===== src/rtl/frame_buf_scheduler.sv =====
// ---------------------------------------------------------------------------
// frame_buf_scheduler
//   Owns the single dual-port frame BRAM (port A write, port B read) and walks
//   one frame through it: LOAD (camera fill) -> PROCESS (Sobel in-place
//   read/write) -> DISPLAY (VGA read). Each port is multiplexed between the
//   requesters of the current phase, and (h,w) coordinates are converted to
//   linear addresses (h*IMG_W + w, truncated to ADDR_W).
//
//   Ports
//     clk, reset_n                       clock, async active-low reset
//     start                              pulse: begin a new frame (IDLE/DISPLAY)
//     cam_valid, cam_pixel               grayscale camera stream (LOAD)
//     sobel_rd_h/w                       Sobel read coordinate (PROCESS)
//     sobel_wr_valid, sobel_wr_h/w/data  Sobel result write (PROCESS)
//     sobel_done                         Sobel engine finished -> DISPLAY
//     vga_h/w, vga_active                VGA scan coordinate (DISPLAY)
//     bram_we/waddr/wdata                port A, registered
//     bram_raddr                         port B address, registered
//     sobel_start                        one-cycle pulse on LOAD->PROCESS
//     phase                              0 IDLE, 1 LOAD, 2 PROCESS, 3 DISPLAY
//     frame_loaded                       frame complete, cleared on LOAD entry
//     err_oob                            sticky write/strobe error
//
//   Build option FB_FRAME_LOOP_EN: DISPLAY also returns to LOAD after the
//   active VGA read of the last pixel, giving free-running video.
// ---------------------------------------------------------------------------
module frame_buf_scheduler #(
  parameter int IMG_W  = 640,
  parameter int IMG_H  = 480,
  parameter int ADDR_W = 19,
  parameter int DATA_W = 8
) (
  input  logic              clk,
  input  logic              reset_n,
  input  logic              start,
  input  logic              cam_valid,
  input  logic [DATA_W-1:0] cam_pixel,
  input  logic [15:0]       sobel_rd_h,
  input  logic [15:0]       sobel_rd_w,
  input  logic              sobel_wr_valid,
  input  logic [15:0]       sobel_wr_h,
  input  logic [15:0]       sobel_wr_w,
  input  logic [DATA_W-1:0] sobel_wr_data,
  input  logic              sobel_done,
  input  logic [15:0]       vga_h,
  input  logic [15:0]       vga_w,
  input  logic              vga_active,
  output logic              bram_we,
  output logic [ADDR_W-1:0] bram_waddr,
  output logic [DATA_W-1:0] bram_wdata,
  output logic [ADDR_W-1:0] bram_raddr,
  output logic              sobel_start,
  output logic [1:0]        phase,
  output logic              frame_loaded,
  output logic              err_oob
);

  typedef enum logic [1:0] {
    S_IDLE = 2'd0,
    S_LOAD = 2'd1,
    S_PROC = 2'd2,
    S_DISP = 2'd3
  } state_t;

  localparam logic [ADDR_W-1:0] LAST_PIX = ADDR_W'(IMG_W * IMG_H - 1);

  state_t            state_q, state_d;
  logic [ADDR_W-1:0] lc_q, lc_d;
  logic              we_q, we_d;
  logic [ADDR_W-1:0] waddr_q, waddr_d;
  logic [DATA_W-1:0] wdata_q, wdata_d;
  logic [ADDR_W-1:0] raddr_q, raddr_d;
  logic              sstart_q, sstart_d;
  logic              floaded_q, floaded_d;
  logic              err_q, err_d;

  // Constant-width multiply by the IMG_W parameter; synthesis folds it into
  // shifts/adds. Working mod 2^ADDR_W throughout gives the truncated result.
  function automatic logic [ADDR_W-1:0] lin_addr(input logic [15:0] h,
                                                 input logic [15:0] w);
    return ADDR_W'(h) * ADDR_W'(IMG_W) + ADDR_W'(w);
  endfunction

  function automatic logic in_frame(input logic [15:0] h, input logic [15:0] w);
    return ({16'b0, h} < 32'(IMG_H)) && ({16'b0, w} < 32'(IMG_W));
  endfunction

  always_comb begin
    state_d   = state_q;
    lc_d      = lc_q;
    we_d      = 1'b0;
    waddr_d   = waddr_q;
    wdata_d   = wdata_q;
    raddr_d   = raddr_q;
    sstart_d  = 1'b0;
    floaded_d = floaded_q;
    err_d     = err_q;

    // Camera strobes are only legal while filling the frame.
    if (cam_valid && state_q != S_LOAD) err_d = 1'b1;

    case (state_q)
      S_IDLE: begin
        raddr_d = '0;
        if (start) begin
          state_d   = S_LOAD;
          lc_d      = '0;
          floaded_d = 1'b0;
        end
      end
      S_LOAD: begin
        if (cam_valid) begin
          we_d    = 1'b1;
          waddr_d = lc_q;
          wdata_d = cam_pixel;
          lc_d    = lc_q + ADDR_W'(1);
          if (lc_q == LAST_PIX) begin
            state_d   = S_PROC;
            sstart_d  = 1'b1;
            floaded_d = 1'b1;
          end
        end
      end
      S_PROC: begin
        raddr_d = lin_addr(sobel_rd_h, sobel_rd_w);
        if (sobel_wr_valid) begin
          if (in_frame(sobel_wr_h, sobel_wr_w)) begin
            we_d    = 1'b1;
            waddr_d = lin_addr(sobel_wr_h, sobel_wr_w);
            wdata_d = sobel_wr_data;
          end else begin
            err_d = 1'b1;
          end
        end
        // start is not looked at here, so a start coincident with done is lost.
        if (sobel_done) state_d = S_DISP;
      end
      S_DISP: begin
        if (vga_active) raddr_d = lin_addr(vga_h, vga_w);
        if (start) begin
          state_d   = S_LOAD;
          lc_d      = '0;
          floaded_d = 1'b0;
        end
`ifdef FB_FRAME_LOOP_EN
        else if (vga_active && vga_h == 16'(IMG_H - 1) && vga_w == 16'(IMG_W - 1)) begin
          state_d   = S_LOAD;
          lc_d      = '0;
          floaded_d = 1'b0;
        end
`endif
      end
      default: state_d = S_IDLE;
    endcase
  end

  always_ff @(posedge clk or negedge reset_n) begin
    if (!reset_n) begin
      state_q   <= S_IDLE;
      lc_q      <= '0;
      we_q      <= 1'b0;
      waddr_q   <= '0;
      wdata_q   <= '0;
      raddr_q   <= '0;
      sstart_q  <= 1'b0;
      floaded_q <= 1'b0;
      err_q     <= 1'b0;
    end else begin
      state_q   <= state_d;
      lc_q      <= lc_d;
      we_q      <= we_d;
      waddr_q   <= waddr_d;
      wdata_q   <= wdata_d;
      raddr_q   <= raddr_d;
      sstart_q  <= sstart_d;
      floaded_q <= floaded_d;
      err_q     <= err_d;
    end
  end

  assign bram_we      = we_q;
  assign bram_waddr   = waddr_q;
  assign bram_wdata   = wdata_q;
  assign bram_raddr   = raddr_q;
  assign sobel_start  = sstart_q;
  assign phase        = state_q;
  assign frame_loaded = floaded_q;
  assign err_oob      = err_q;

endmodule


===== config.mk =====
export PLATFORM = ihp-sg13g2
export DESIGN_NAME = frame_buf_scheduler
export DESIGN_NICKNAME = d
export VERILOG_FILES = /design/src/rtl/frame_buf_scheduler.sv
export SDC_FILE = /design/constraint.sdc
export NUM_CORES = 1
export LEC_CHECK = 0
export ABC_AREA = 1
export BUFFER_PORTS_ARGS = -buffer_cell sg13g2_buf_2
export CORE_MARGIN = 18
export CORE_UTILIZATION = 59
export CTS_CLUSTER_SIZE = 5
export DETAILED_ROUTE_END_ITERATION = 8
export GPL_TIMING_DRIVEN = 0
export PLACE_DENSITY_LB_ADDON = 0.08
export SLEW_MARGIN = 0
export SYNTH_ARGS = -nofsm -noshare
export SYNTH_HDL_FRONTEND = slang
export SYNTH_SLANG_ARGS = --single-unit

===== constraint.sdc =====
create_clock -name clk -period 3.75 [get_ports clk]
set_input_delay 0.375 -clock clk [delete_from_list [all_inputs] [get_ports clk]]
set_output_delay 0.375 -clock clk [all_outputs]
set_load 0.02 [all_outputs]

; After elaboration in Yosys (flattened, before gate mapping)
; Cells that the tools add are included.
[classes]
n_addsub = 4
n_mux = 33
reduce_logical = 12
n_mul = 3
eq_ne = 12
order_cmp = 2
[ops]
columns = op, count
row1 = 19-bit two-way mux, 6
row2 = 19-bit case mux with 2 select lines, 2
row3 = 19-bit by 16-bit adder with 19-bit output, 3
row4 = 19-bit case mux with 3 select lines, 1
row5 = 16-bit by 3-bit multiplier with 12-bit output (second input constant), 3
row6 = 8-bit two-way mux, 3
row7 = 19-bit by 1-bit adder with 19-bit output (second input constant), 1
row8 = 19-bit == test (second input constant), 1
row9 = 16-bit by 10-bit less-than comparator with 1-bit output (second input constant), 1
row10 = 16-bit by 9-bit less-than comparator with 1-bit output (second input constant), 1
row11 = 8-bit case mux with 2 select lines, 1
row12 = 1-bit two-way mux, 13
row13 = 2-bit != test (second input constant), 6
row14 = 4-bit AND reduction, 3
row15 = 2-bit two-way mux, 4
row16 = 2-bit case mux with 3 select lines, 1
row17 = 2-bit == test (second input constant), 2
row18 = 2-bit by 1-bit != test with 1-bit output (second input constant), 2
row19 = 1-bit case mux with 2 select lines, 2
row20 = 2-bit nonzero test, 2
row21 = 3-bit AND reduction, 1
row22 = 3-bit nonzero test, 1
row23 = 2-bit by 1-bit == test with 1-bit output (second input constant), 1
row24 = 1-bit logical AND, 2
row25 = other kinds (3), 3
[totals]
regBits = 71
elab_cells = 75
out_inout_bits = 52
in_bits = 119

; Longest topological paths before layout
; Gate-level depths: netlist of run 1.
[depth]
depth_word = 6
ltp_mapped = 21
depth_no_buf = 21

; Least setup slack after synthesis of run 1
; Ideal clock, no wire load.
[synth_path]
path_type = input to register
from = in sobel_rd_h[0]
to = reg raddr_q[18], in the netlist bram_raddr[18]
required_time_ns = 3.632
path_slack_ns = 1.985
n_path_buf = 0
setup_time_ns = 0.118
arrival_time_ns = 1.647
path_stages = 18
path_cell_list = nand2_2 -> o21ai_1 -> nand2_1 -> nand2_2 -> nand3_1 -> nand2_2 -> nand2_1 -> nand2_2 -> xnor2_1 -> xnor2_1 -> nand2_1 -> nand2_2 -> nand3_1 -> nand2b_2 -> nand3_1 -> nand2_1 -> nand2_1 -> nand2_1
[synth_between]
elab_chain_len = 3
[synth_rtl]
columns = item, line
row1 = start: declaration, 38  ; input logic [15:0] sobel_rd_h,
row2 = 16-bit by 3-bit multiplier with 12-bit output, 81  ; return ADDR_W'(h) * ADDR_W'(IMG_W) + ADDR_W'(w);
row3 = 19-bit by 16-bit adder with 19-bit output, 81
row4 = 19-bit case mux with 3 select lines, 102  ; case (state_q)
row5 = end signal: assignment, 174  ; raddr_q <= raddr_d;
row6 = end: declaration, 72  ; logic [ADDR_W-1:0] raddr_q, raddr_d;
; Every way passes these cells.
; A chain may end at the register's enable or synchronous reset.

; Final worst setup path of run 1
[layout_path]
from = reg state_q[0], in the netlist phase[0]
to = reg lc_q[18]
[layout_between]
elab_chain_len = 4
elab_cells_between_ends = 9
classes_between = 4 x eq/ne / 1 x mux / 4 x reduce/logical
[layout_rtl]
columns = item, line
row1 = start: declaration, 67  ; state_t state_q, state_d;
row2 = start signal: assignment, 169  ; state_q <= state_d;
row3 = 2-bit == test or 2-bit zero test (tied branches), 102
row4 = 2-bit OR reduction (no line), --
row5 = 2-bit by 1-bit != test with 1-bit output (no line) or 2-bit nonzero test (tied branches), --
row6 = 3-bit AND reduction (no line), --
row7 = end signal: assignment, 170  ; lc_q <= lc_d;
row8 = end: declaration, 68  ; logic [ADDR_W-1:0] lc_q, lc_d;
; Parallel ways exist; a longest one is shown, timed or not.

==> metrics.md, run 1 <==
| Metric | Value |
|---|---|
| Outcome | `complete, but fails checks` |
| Failing checks | `fanout limit` |
| CTS sink cnt | `71` |
| # fillers | `811` |
| DRT Pass-1 Iters | `4` |
| Total CTS buffers | `17` |
| Antenna diodes | `0` |
| Vias/cell | `5.79` |
| Seq/Total Area, Yosys | `0.355` |
| GRT Util Overall | `0.116` |
| Reg-to-Reg End | `lc_q[18]` |
| Synth Instances | `767` |
| Largest net degree at the start of global routing | `17` |
| Starting Density | `0.612` |
| Arrival time worst endpoint | `2.14 ns` |
| Crit path to | `lc_q[18]` |
| Cell count of the worst reg-to-reg path | `20` |
| WL/cell | `23.6 um` |
| Fin cells | `988` |
| Grt Metal4 use | `0.00169` |
| Final WL | `23300 um` |
| Peak supply drop | `6.74 mV` |
| Mapped Avg Cell Area | `12.8 um2` |
| CP top delay family | `simple AND/OR/NAND/NOR gates` |
| Commonest non-fill, non-tap cell in the layout | `buf_2` |
| Most used cell, CP | `nor2_2` |
| Leakage Power | `317 nW` |
| Worst Path Max Fanout | `5` |
| Dpl ws | `1.65 ns` |
| Crit-path slowest cell | `dfrbpq_1` |
| Post-cts repair resize count | `0` |
| Worst r2r src | `phase[0]` |
| First-pass GRT wire length | `36000 um` |
| Root Driver | `buf_4` |
| Minimum clock period | `1.94 ns` |
| Die area | `27200 um2` |
| Worst min-delay path class | `primary input to register` |
| Delay of the slowest critical-path stage | `0.24 ns` |
| Clock-pin slew on the worst setup and hold paths | `0.03 ns` |
| Most frequent cells in the layout | `buf_2 (162), nand2_1 (143), inv_1 (73)` |
| Pins over their fanout limit | `1` |
| Metal2 Resource Use GR | `0.289` |
| Placed cell count | `962` |
| Fraction of final layout cells sized beyond drive strength 1 | `0.221` |
| Slew Limit Headroom | `0.901` |
| Via count | `5717` |
| Tapcell count | `0` |
| Syn Nets | `886` |
| Die X-Extent | `165 um` |
| Grt ovf | `0` |
| Depth of the CTS H-tree | `4` |
| WS Path Type | `register to register` |
| Vias in the first global route | `5697` |
| Tcrit/Tclk final | `0.516` |
| CTS tree | `built` |
| F_max | `516 MHz` |
| Synth Cell Area | `9790 um2` |
| # setup viols final | `0` |
| DRT iter0 DRCs | `324` |
| Cell chain of the critical path | `inv_2 -> nor2_2 -> nand2_2 -> nand2_1 -> inv_1 -> nor2_2 -> inv_2 -> nor2_2 -> nand2_2 -> nor2_2 -> nand2_2 -> nor2_2 -> nand2_2 -> nor2_2 -> nand2_2 -> nor2_2 -> nand2_2 -> nor2_2 -> nor2_1 -> nor3_2` |
| Worst Setup SP | `phase[0]` |
| Hold slack | `0.230 ns` |
| Metal3 Use GR | `0.185` |
| Layout Utilization | `0.747` |
| Crit path launch type | `register` |
| Critical Path RT | `3.96 ns` |
| Area delta synth->final | `22.0%` |
| Hold-fix buffers, CTS | `0` |
| RePlAce Congestion | `0.562` |
| Antenna viol nets, final | `0` |
| Max-slew violations | `0` |
| Pwr Density | `279 nW/um2` |
| HPWL after detailed placement | `19600 um` |
| Bufs and invs on worst path | `3` |
| Synth unique cells | `27` |
| Skew final | `0.00783 ns` |
| Core Area | `16000 um2` |
| DRC violations left | `0` |
| Clock latency on the worst-skew pair | `0.33 ns` |
| Synthesized flop and latch total | `71` |
| Cell count along the critical path | `20` |
| IO Pins | `171` |
| Fin Setup TNS | `0 ns` |
| RSZ-0062 raised after global routing | `false` |
| Clk buf depth | `2` |
| Rows | `33` |
| Crit end category | `register` |
| Nets | `1100` |
| Actual slew at the worst max-slew pin | `0.249 ns` |
| Busiest grt layer | `Metal2` |
| Max_cap viols | `0` |
| Reg2reg setup slack | `1.81 ns` |
| PnR worst setup slack | `1.81 ns` |
| Final Hold Viols | `0` |
| Synth warn | `1` |
| Number of port buffers | `162` |
| Antenna violations before repair | `0` |
| Post-CTS Setup Bufs | `0` |
| Die H | `165 um` |
cells by family after synthesis:
logic type / Yosys count / share of synthesized area
compound gates: 147 / 0.143
xor+xnor: 88 / 0.130
buf+inv: 86 / 0.0519
flops: 71 / 0.355
mux: 2 / 0.00371
simple gates: 373 / 0.316
Yosys cell counts, drive strengths merged:
master  instances  area (um2)
nand3          33         299
a21o            9         114
nor2           78         599
inv            67         370
nand4           5        54.4
mux2            2        36.3
and2            1        9.07
a22oi          14         152
xor2           32         464
nand3b          1        12.7
dfrbpq         71        3480
nor3           22         207
nor4            5        54.4
a21oi          57         523
nand2b         42         386
nor2b          15         136
buf            19         138
o21ai          67         608
nand2         167        1300
xnor2          56         813
or2             4        36.3
power by group:
part | internal (W) | switching [W]
Sequential | 0.00136 | 0.0000831
Combinational | 0.000492 | 0.000846
Clock | 0.000328 | 0.000215
Total | 0.00218 | 0.00114
registers in the layout (all words and copies together) (netlist names):
signal,flops
sobel_start,1
lc_q,19
bram_we,1
err_oob,1
bram_wdata,8
bram_waddr,19
frame_loaded,1
phase,2
bram_raddr,19
how the worst min path moves through the flow:
stage | slack (ns) | from | depth (start not counted) | endpoint
after floorplan | 0.28 | lc_q[2] | 2 | lc_q[2]
after global placement | 0.27 | frame_loaded | 2 | frame_loaded
after detailed placement | 0.28 | frame_loaded | 2 | frame_loaded
after CTS | 0.22 | cam_valid | 3 | sobel_start
after global routing | 0.20 | cam_valid | 3 | sobel_start
final | 0.23 | cam_valid | 3 | sobel_start
per-stage QoR:
step	power [W]	instance area, um2
finish	0.00333	11900
global route	0.00353	11900
CTS	0.00333	11900
floorplan	0.00226	9790
global placement	0.00267	11300
detailed placement	0.00278	11500
routing by layer:
metal,up-vias,wire [um],share of wire
Metal5,-,0,0
Metal4,0,944,0.041
Metal3,175,10700,0.46
Metal2,2565,11600,0.50
Metal1,2977,-,-
worst register-to-register path, delay by kind of cell, from the launching register on:
kind,cells,stage delay (ns)
buffers and inverters,3,0.18
AND/OR/NAND/NOR,17,1.42
flip-flops,1,0.24
layout make-up:
class	instances	area [um2]	area share
multi-input cells	610	5800	0.486
flip-flops and latches	71	3480	0.291
repair buffers	195	1710	0.143
clock buffers	17	392	0.0328
inverters	67	370	0.0310
plain buffers	19	138	0.0115
clock inverters	9	49.0	0.00410
No activity file was read; power rests on OpenSTA's default activity.
==> run 2, diff against run 1 <==
ABC_AREA = 0   (was 1)
CORE_UTILIZATION = 52   (was 59)
clock period = 1.75 ns   (was 3.75 ns; I/O delays follow)
==> metrics.md, run 2 <==
| Metric | Value |
|---|---|
| Actual slew at the worst max-slew pin | `0.466 ns (+0.218 ns)` |
| Peak supply drop | `8.71 mV (+29%)` |
| Fraction of final layout cells sized beyond drive strength 1 | `0.188 (-0.0324)` |
| Seq/Total Area, Yosys | `0.276 (-0.0791)` |
| F_max | `590 MHz` |
| Grt ovf | `0 (unchanged)` |
| Die H | `192 um (+16%)` |
| Vias in the first global route | `7456 (+31%)` |
| Placed cell count | `1208 (+26%)` |
| Largest net degree at the start of global routing | `17 (unchanged)` |
| Root Driver | `buf_8` |
| Total CTS buffers | `17 (unchanged)` |
| Area delta synth->final | `26.1%` |
| Crit end category | `register` |
| GRT Util Overall | `0.106 (-0.0103)` |
| Most common cell in the netlist | `o21ai_1` |
| Critical Path RT | `1.92 ns (-2.04 ns)` |
| Synthesized flop and latch total | `71 (unchanged)` |
| Core Area | `23400 um2 (+47%)` |
| Via count | `7772 (+36%)` |
| Depth of the CTS H-tree | `4 (unchanged)` |
| Clock latency on the worst-skew pair | `0.29 ns (-0.04 ns)` |
| Mapped Avg Cell Area | `12.5 um2 (-2.4%)` |
| FF/Latch Area | `3480 um2 (+0.10%)` |
| Layout Utilization | `0.677 (-0.0695)` |
| Clock share of power | `0.271 (+0.108)` |
| Metal2 Resource Use GR | `0.278 (-0.0105)` |
| Crit path launch type | `primary input` |
| Delay of the slowest critical-path stage | `0.17 ns (-0.07 ns)` |
| Antenna diodes | `0 (unchanged)` |
| Flop pwr share | `0.395 (-0.039)` |
| RSZ-0062 raised after global routing | `true` |
| Vias/cell | `6.07 (+4.9%)` |
| DRT Pass-1 Iters | `5 (+1)` |
| Busiest grt layer | `Metal2` |
| DRC violations left | `0 (unchanged)` |
| Most frequent cells in the layout | `buf_2 (168), buf_1 (139), o21ai_1 (122)` |
| Synth warn | `1 (unchanged)` |
| Fin cells | `1280 (+30%)` |
| # fillers | `1261 (+55%)` |
| Worst Path Max Fanout | `8 (+3)` |
| Outcome | `complete, but fails checks` |
| Cell chain of the critical path | `buf_2 -> buf_8 -> buf_8 -> buf_4 -> and2_1 -> o21ai_1 -> a221oi_1 -> a221oi_1 -> xor2_1 -> buf_1 -> a22oi_1 -> o21ai_1 -> buf_1 -> nor3_1 -> xnor2_1 -> a21o_1` |
| Clock-pin slew on the worst setup and hold paths | `0.03 ns (about the same)` |
| Tot Pwr | `0.00720 W (+120%)` |
| CTS tree | `built` |
| Skew final | `0.0121 ns (+0.00425 ns)` |
| Tcrit/Tclk final | `0.968` |
| # setup viols final | `0 (unchanged)` |
| Post-synth top flop | `dfrbpq_1` |
| DRT iter0 DRCs | `505 (+56%)` |
| Arrival time worst endpoint | `1.87 ns (-0.27 ns)` |
| Pwr Density | `453 nW/um2 (+63%)` |
| WL/cell | `23.6 um (about the same)` |
| Antenna viol nets, final | `0 (unchanged)` |
| Pins over their fanout limit | `1 (unchanged)` |
| Final Hold Viols | `0 (unchanged)` |
| Die X-Extent | `192 um (+16%)` |
| WS Path Type | `primary input to register` |
| Synth Cell Area | `12600 um2 (+29%)` |
| Crit-path slowest cell | `a221oi_1` |
| Nets | `1392 (+27%)` |
| Max_cap viols | `0 (unchanged)` |
| Hold slack | `0.0868 ns (-0.143 ns)` |
| First-pass GRT wire length | `46500 um (+29%)` |
| Max-slew violations | `0 (unchanged)` |
| Synth area leader | `dfrbpq_1` |
| Metal3 Use GR | `0.158 (-0.0272)` |
| Power share of the combinational group | `0.334 (-0.068)` |
| Final WL | `30200 um (+30%)` |
| Grt Metal4 use | `0 (-0.00169)` |
| CTS sink cnt | `71 (unchanged)` |
| Tapcell count | `0 (unchanged)` |
| Syn Nets | `1130 (+28%)` |
| Die area | `36700 um2 (+35%)` |
| Failing checks | `fanout limit` |
| Most frequent cells after synthesis | `o21ai_1 (122), nand2_1 (104), a21oi_1 (79)` |
| Synth unique cells | `32 (+19%)` |
| Sw frac | `0.291 (-0.0534)` |
| Starting Density | `0.537 (-0.0750)` |
| Worst min-delay path class | `primary input to register` |
| Leakage Power | `563 nW (+78%)` |
| Number of port buffers | `134 (-17%)` |
| Slew Limit Headroom | `0.814 (-0.0869)` |
| Rows | `40 (+21%)` |
| P_sw | `0.00209 W (+83%)` |
| RePlAce Congestion | `0.521 (-7.4%)` |
| HPWL after detailed placement | `24100 um (+23%)` |
| Synth area leaders | `dfrbpq_1 (28%), o21ai_1 (8.8%), xnor2_1 (7.6%)` |
| P_int | `0.00510 W (+130%)` |
| Commonest non-fill, non-tap cell in the layout | `buf_2` |
| Antenna violations before repair | `0 (unchanged)` |
| Synth top area share | `0.276 (-0.0791)` |
| Multi-input logic area | `8050 um2 (+39%)` |
| Clk buf depth | `2 (unchanged)` |
| IO Pins | `171 (unchanged)` |
| Synth Instances | `1011 (+32%)` |
| Minimum clock period | `1.69 ns` |
[run 2: cell types whose count changed after synthesis, moves of 21 or more]
cell | previous run | this run
a21oi_1 | 56 | 79
a221oi_1 | 0 | 25
a22oi_1 | 14 | 35
and2_1 | 1 | 33
buf_1 | 19 | 61
buf_2 | 0 | 21
nand2_1 | 143 | 104
nand2_2 | 24 | 0
o21ai_1 | 67 | 122
[run 2: per-layer routing]
metal	share of wire	wire length (um)	vias up
Metal1	-	-	4047
Metal2	0.54	16400	3469
Metal3	0.41	12500	256
Metal4	0.041	1240	0
Metal5	0	0	-
[run 2: area by class of cell]
type,instances,area share
Multi-Input combinational cell,782,0.507
Sequential cell,71,0.219
Timing Repair Buffer,249,0.146
Buffer,86,0.0540
Clock buffer,17,0.0472
Inverter,66,0.0229
Clock inverter,9,0.00309
[run 2: path summary, 6_finish.rpt]
| path | from | endpoint | slack, ns | cells past startpoint |
|---|---|---|---|---|
| setup / recovery | sobel_wr_h[1] | bram_waddr[16] | 0.06 | 16 |
| hold / removal | cam_pixel[1] | bram_wdata[1] | 0.09 | 3 |
| setup reg to reg | phase[0] | lc_q[18] | 0.09 | 12 |
| hold reg to reg | bram_waddr[5] | bram_waddr[5] | 0.28 | 2 |
| max in group asynchronous | reset_n | bram_raddr[13] | 1.07 | 3 |
| min in group asynchronous | reset_n | bram_wdata[2] | 0.24 | 2 |
[run 2: power by group through the flow]
stage               Sequential [W]  Clock (W)  Combinational (W)
finish                     0.00284    0.00195            0.00240
global route               0.00287    0.00203            0.00263
CTS                        0.00284    0.00196            0.00228
detailed placement         0.00285          0            0.00222
global placement           0.00285          0            0.00211
floorplan                  0.00302          0            0.00125
[run 2: metrics by stage]
step / TNS [ns] / worst slack (ns) / instance area, um2
floorplan: -0.0323 / -0.0323 / 12600
global placement: -10.33 / -0.395 / 13800
detailed placement: -12.46 / -0.484 / 14300
CTS: 0 / 0.000142 / 15300
global route: -0.207 / -0.0592 / 15900
finish: 0 / 0.0553 / 15900
[run 2: logic make-up after synthesis]
group	after synthesis	share of synthesized area
AND/OR/NAND/NOR	387	0.270
AO/OA/AOI/OAI	282	0.225
buffers and inverters	158	0.0949
XOR/XNOR	100	0.115
flip-flops	71	0.276
multiplexers	13	0.0187
[run 2: timing repair]
item | 4_1_cts | 5_1_grt
gates resized for setup | 21 | 63
setup buffers | 17 | 35
setup endpoints to repair | 31 | 31
pin swaps | 14 | 60
hold buffers | 0 | 0
hold endpoints to repair | 0 | 0
[run 2: worst max-delay path: cells and delay by family]
family	cells	cell delay, ns
AO/OA/AOI/OAI	6	0.72
XOR/XNOR	2	0.29
buffers and inverters	6	0.51
AND/OR/NAND/NOR	2	0.17
==> run 3, diff against run 2 <==
MAX_ROUTING_LAYER = Metal4   (was not set)
==> metrics.md, run 3 (same netlist as run 2, synthesis figures left out) <==
| Metric | Value |
|---|---|
| Outcome | `complete, but fails checks` |
| Failing checks | `fanout limit` |
| Multi-input logic area | `8050 um2 (unchanged)` |
| IO Pins | `171 (unchanged)` |
| Max_cap viols | `0 (unchanged)` |
| Worst Path Max Fanout | `8 (unchanged)` |
| Largest net degree at the start of global routing | `17 (unchanged)` |
| Starting Density | `0.537 (unchanged)` |
| Vias in the first global route | `7493 (+0.50%)` |
| Fraction of final layout cells sized beyond drive strength 1 | `0.188 (about the same)` |
| Cell chain of the critical path | `buf_2 -> buf_8 -> buf_8 -> buf_4 -> and2_1 -> o21ai_1 -> a221oi_1 -> a221oi_1 -> xor2_1 -> buf_1 -> a22oi_1 -> o21ai_1 -> buf_1 -> nor3_1 -> xnor2_1 -> a21o_1` |
| WS Path Type | `primary input to register` |
| Nets | `1393 (+0.072%)` |
| Routed wire length on Metal4 | `1100 um (-11%)` |
| GRT Util Overall | `0.147 (+0.0408)` |
| Pins over their fanout limit | `1 (unchanged)` |
| # setup viols final | `0 (unchanged)` |
| Minimum clock period | `1.72 ns (+0.0264 ns)` |
| FF/Latch Area | `3480 um2 (unchanged)` |
| Core Area | `23400 um2 (unchanged)` |
| WL/cell | `23.6 um (+0.17%)` |
| Hold-fix buffers, CTS | `0 (unchanged)` |
| Number of port buffers | `134 (unchanged)` |
| HPWL after detailed placement | `24100 um (unchanged)` |
| Actual slew at the worst max-slew pin | `0.476 ns (+0.0100 ns)` |
| Slew Limit Headroom | `0.810 (-0.00399)` |
| CP top delay family | `compound AO/OA/AOI/OAI gates` |
| Post-Layout Inst Area | `15900 um2 (about the same)` |
| Metal2 Wirelength | `16600 um (+0.99%)` |
| Commonest non-fill, non-tap cell in the layout | `buf_2` |
| Clk buf depth | `2 (unchanged)` |
| Peak supply drop | `8.72 mV (about the same)` |
| Crit-path slowest cell | `a221oi_1` |
| Skew final | `0.00995 ns (-0.00213 ns)` |
| DRC violations left | `0 (unchanged)` |
| CTS sink cnt | `71 (unchanged)` |
| Crit path launch type | `primary input` |
| Hold slack | `0.0877 ns (+0.000903 ns)` |
| Final WL | `30200 um (+0.25%)` |
| Most frequent cells in the layout | `buf_2 (167), buf_1 (140), o21ai_1 (122)` |
| Delay of the slowest critical-path stage | `0.17 ns (about the same)` |
| Arrival time worst endpoint | `1.89 ns (+0.02 ns)` |
| Clock-pin slew on the worst setup and hold paths | `0.03 ns (about the same)` |
| Clock latency on the worst-skew pair | `0.29 ns (about the same)` |
| Worst min-delay path class | `primary input to register` |
| Final Hold Viols | `0 (unchanged)` |
| DRT iter0 DRCs | `496 (-1.8%)` |
| RePlAce Congestion | `0.651 (+25%)` |
| Depth of the CTS H-tree | `4 (unchanged)` |
| Die X-Extent | `192 um (unchanged)` |
| Antenna viol nets, final | `0 (unchanged)` |
| Leakage Power | `561 nW (-0.24%)` |
| Metal3 Use GR | `0.158 (about the same)` |
| # fillers | `1263 (+0.16%)` |
| Via count | `7790 (+0.23%)` |
| Critical Path RT | `1.92 ns (about the same)` |
| Busiest grt layer | `Metal2` |
| DRT Pass-1 Iters | `4 (-1)` |
| Antenna diodes | `0 (unchanged)` |
| Tapcell count | `0 (unchanged)` |
| Placed inst area | `14300 um2 (unchanged)` |
| Grt ovf | `0 (unchanged)` |
| Antenna violations before repair | `0 (unchanged)` |
| F_max | `581 MHz (-1.5%)` |
| Pwr Density | `453 nW/um2 (about the same)` |
| Crit end category | `register` |
| Reg2reg setup slack | `0.08 ns (about the same)` |
| Area delta synth->final | `26.2% (about the same)` |
| Total CTS buffers | `17 (unchanged)` |
| Root Driver | `buf_8` |
| Die H | `192 um (unchanged)` |
| Bufs and invs on worst path | `6 (unchanged)` |
| Vias/cell | `6.08 (+0.15%)` |
| Tcrit/Tclk final | `0.983 (+0.0151)` |
| Metal3 WL | `12600 um (+0.38%)` |
| CTS tree | `built` |
| Metal2 Resource Use GR | `0.278 (unchanged)` |
| Max-slew violations | `0 (unchanged)` |
| Grt Metal4 use | `0 (unchanged)` |
| Die area | `36700 um2 (unchanged)` |
| Rows | `40 (unchanged)` |
| First-pass GRT wire length | `46600 um (+0.17%)` |
[run 3: layer usage]
| layer | share of wire | vias up |
|---|---|---|
| Metal1 | - | 4054 |
| Metal2 | 0.55 | 3513 |
| Metal3 | 0.42 | 223 |
| Metal4 | 0.036 | 0 |
| Metal5 | 0 | - |
[run 3: area by class of cell]
type	count	area share
buffer	86	0.0540
clock buffer	17	0.0472
clock inverter	9	0.00308
inverter	66	0.0228
multi-input combinational	782	0.507
sequential	71	0.219
timing repair buffer	250	0.147
[run 3: worst paths after layout]
check                              start  depth (start not counted)        endpoint
min                         cam_pixel[1]                          3   bram_wdata[1]
max                        sobel_wr_h[1]                         16  bram_waddr[16]
max in group asynchronous        reset_n                          3  bram_raddr[13]
max reg2reg                     phase[0]                         12        lc_q[18]
min in group asynchronous        reset_n                          2   bram_wdata[2]
min reg2reg                bram_waddr[5]                          2   bram_waddr[5]
[run 3: report_power, final]
part / total [W] / switching (W) / internal, W
combinational: 0.00241 / 0.00139 / 0.00101
sequential: 0.00284 / 0.000130 / 0.00271
clock: 0.00195 / 0.000568 / 0.00138
total: 0.00720 / 0.00209 / 0.00511
[run 3: repair_timing]
| item | 4_1_cts | 5_1_grt |
|---|---|---|
| setup endpoints to repair | 31 | 31 |
| pin swaps | 14 | 63 |
| setup buffers | 17 | 36 |
| endpoints found under the hold margin | 0 | 0 |
| gates resized for setup | 21 | 64 |
[run 3: worst register-to-register path, stage delays in order, from the launching register on]
cell	delay, ns
dfrbpq_2	0.20
buf_8	0.08
buf_16	0.07
nor2_2	0.04
a221oi_1	0.13
and4_1	0.20
and2_2	0.13
and4_1	0.16
and3_1	0.13
and2_2	0.12
nand3_1	0.11
xnor2_1	0.13
nor2_1	0.05
[run 3: stage by stage]
| stage | worst slack [ns] | instances | power [W] | TNS [ns] | util |
|---|---|---|---|---|---|
| 2_1_floorplan | -0.0323 | 1011 | 0.00427 | -0.0323 | - |
| 3_3_place_gp | -0.395 | 1145 | 0.00496 | -10.33 | 0.590 |
| 3_5_place_dp | -0.484 | 1208 | 0.00508 | -12.46 | 0.610 |
| 4_1_cts | 0.000142 | 1249 | 0.00709 | 0 | 0.653 |
| 5_1_grt | -0.0602 | 1281 | 0.00753 | -0.265 | 0.678 |
| 6_report | 0.0289 | 1281 | 0.00720 | 0 | 0.678 |
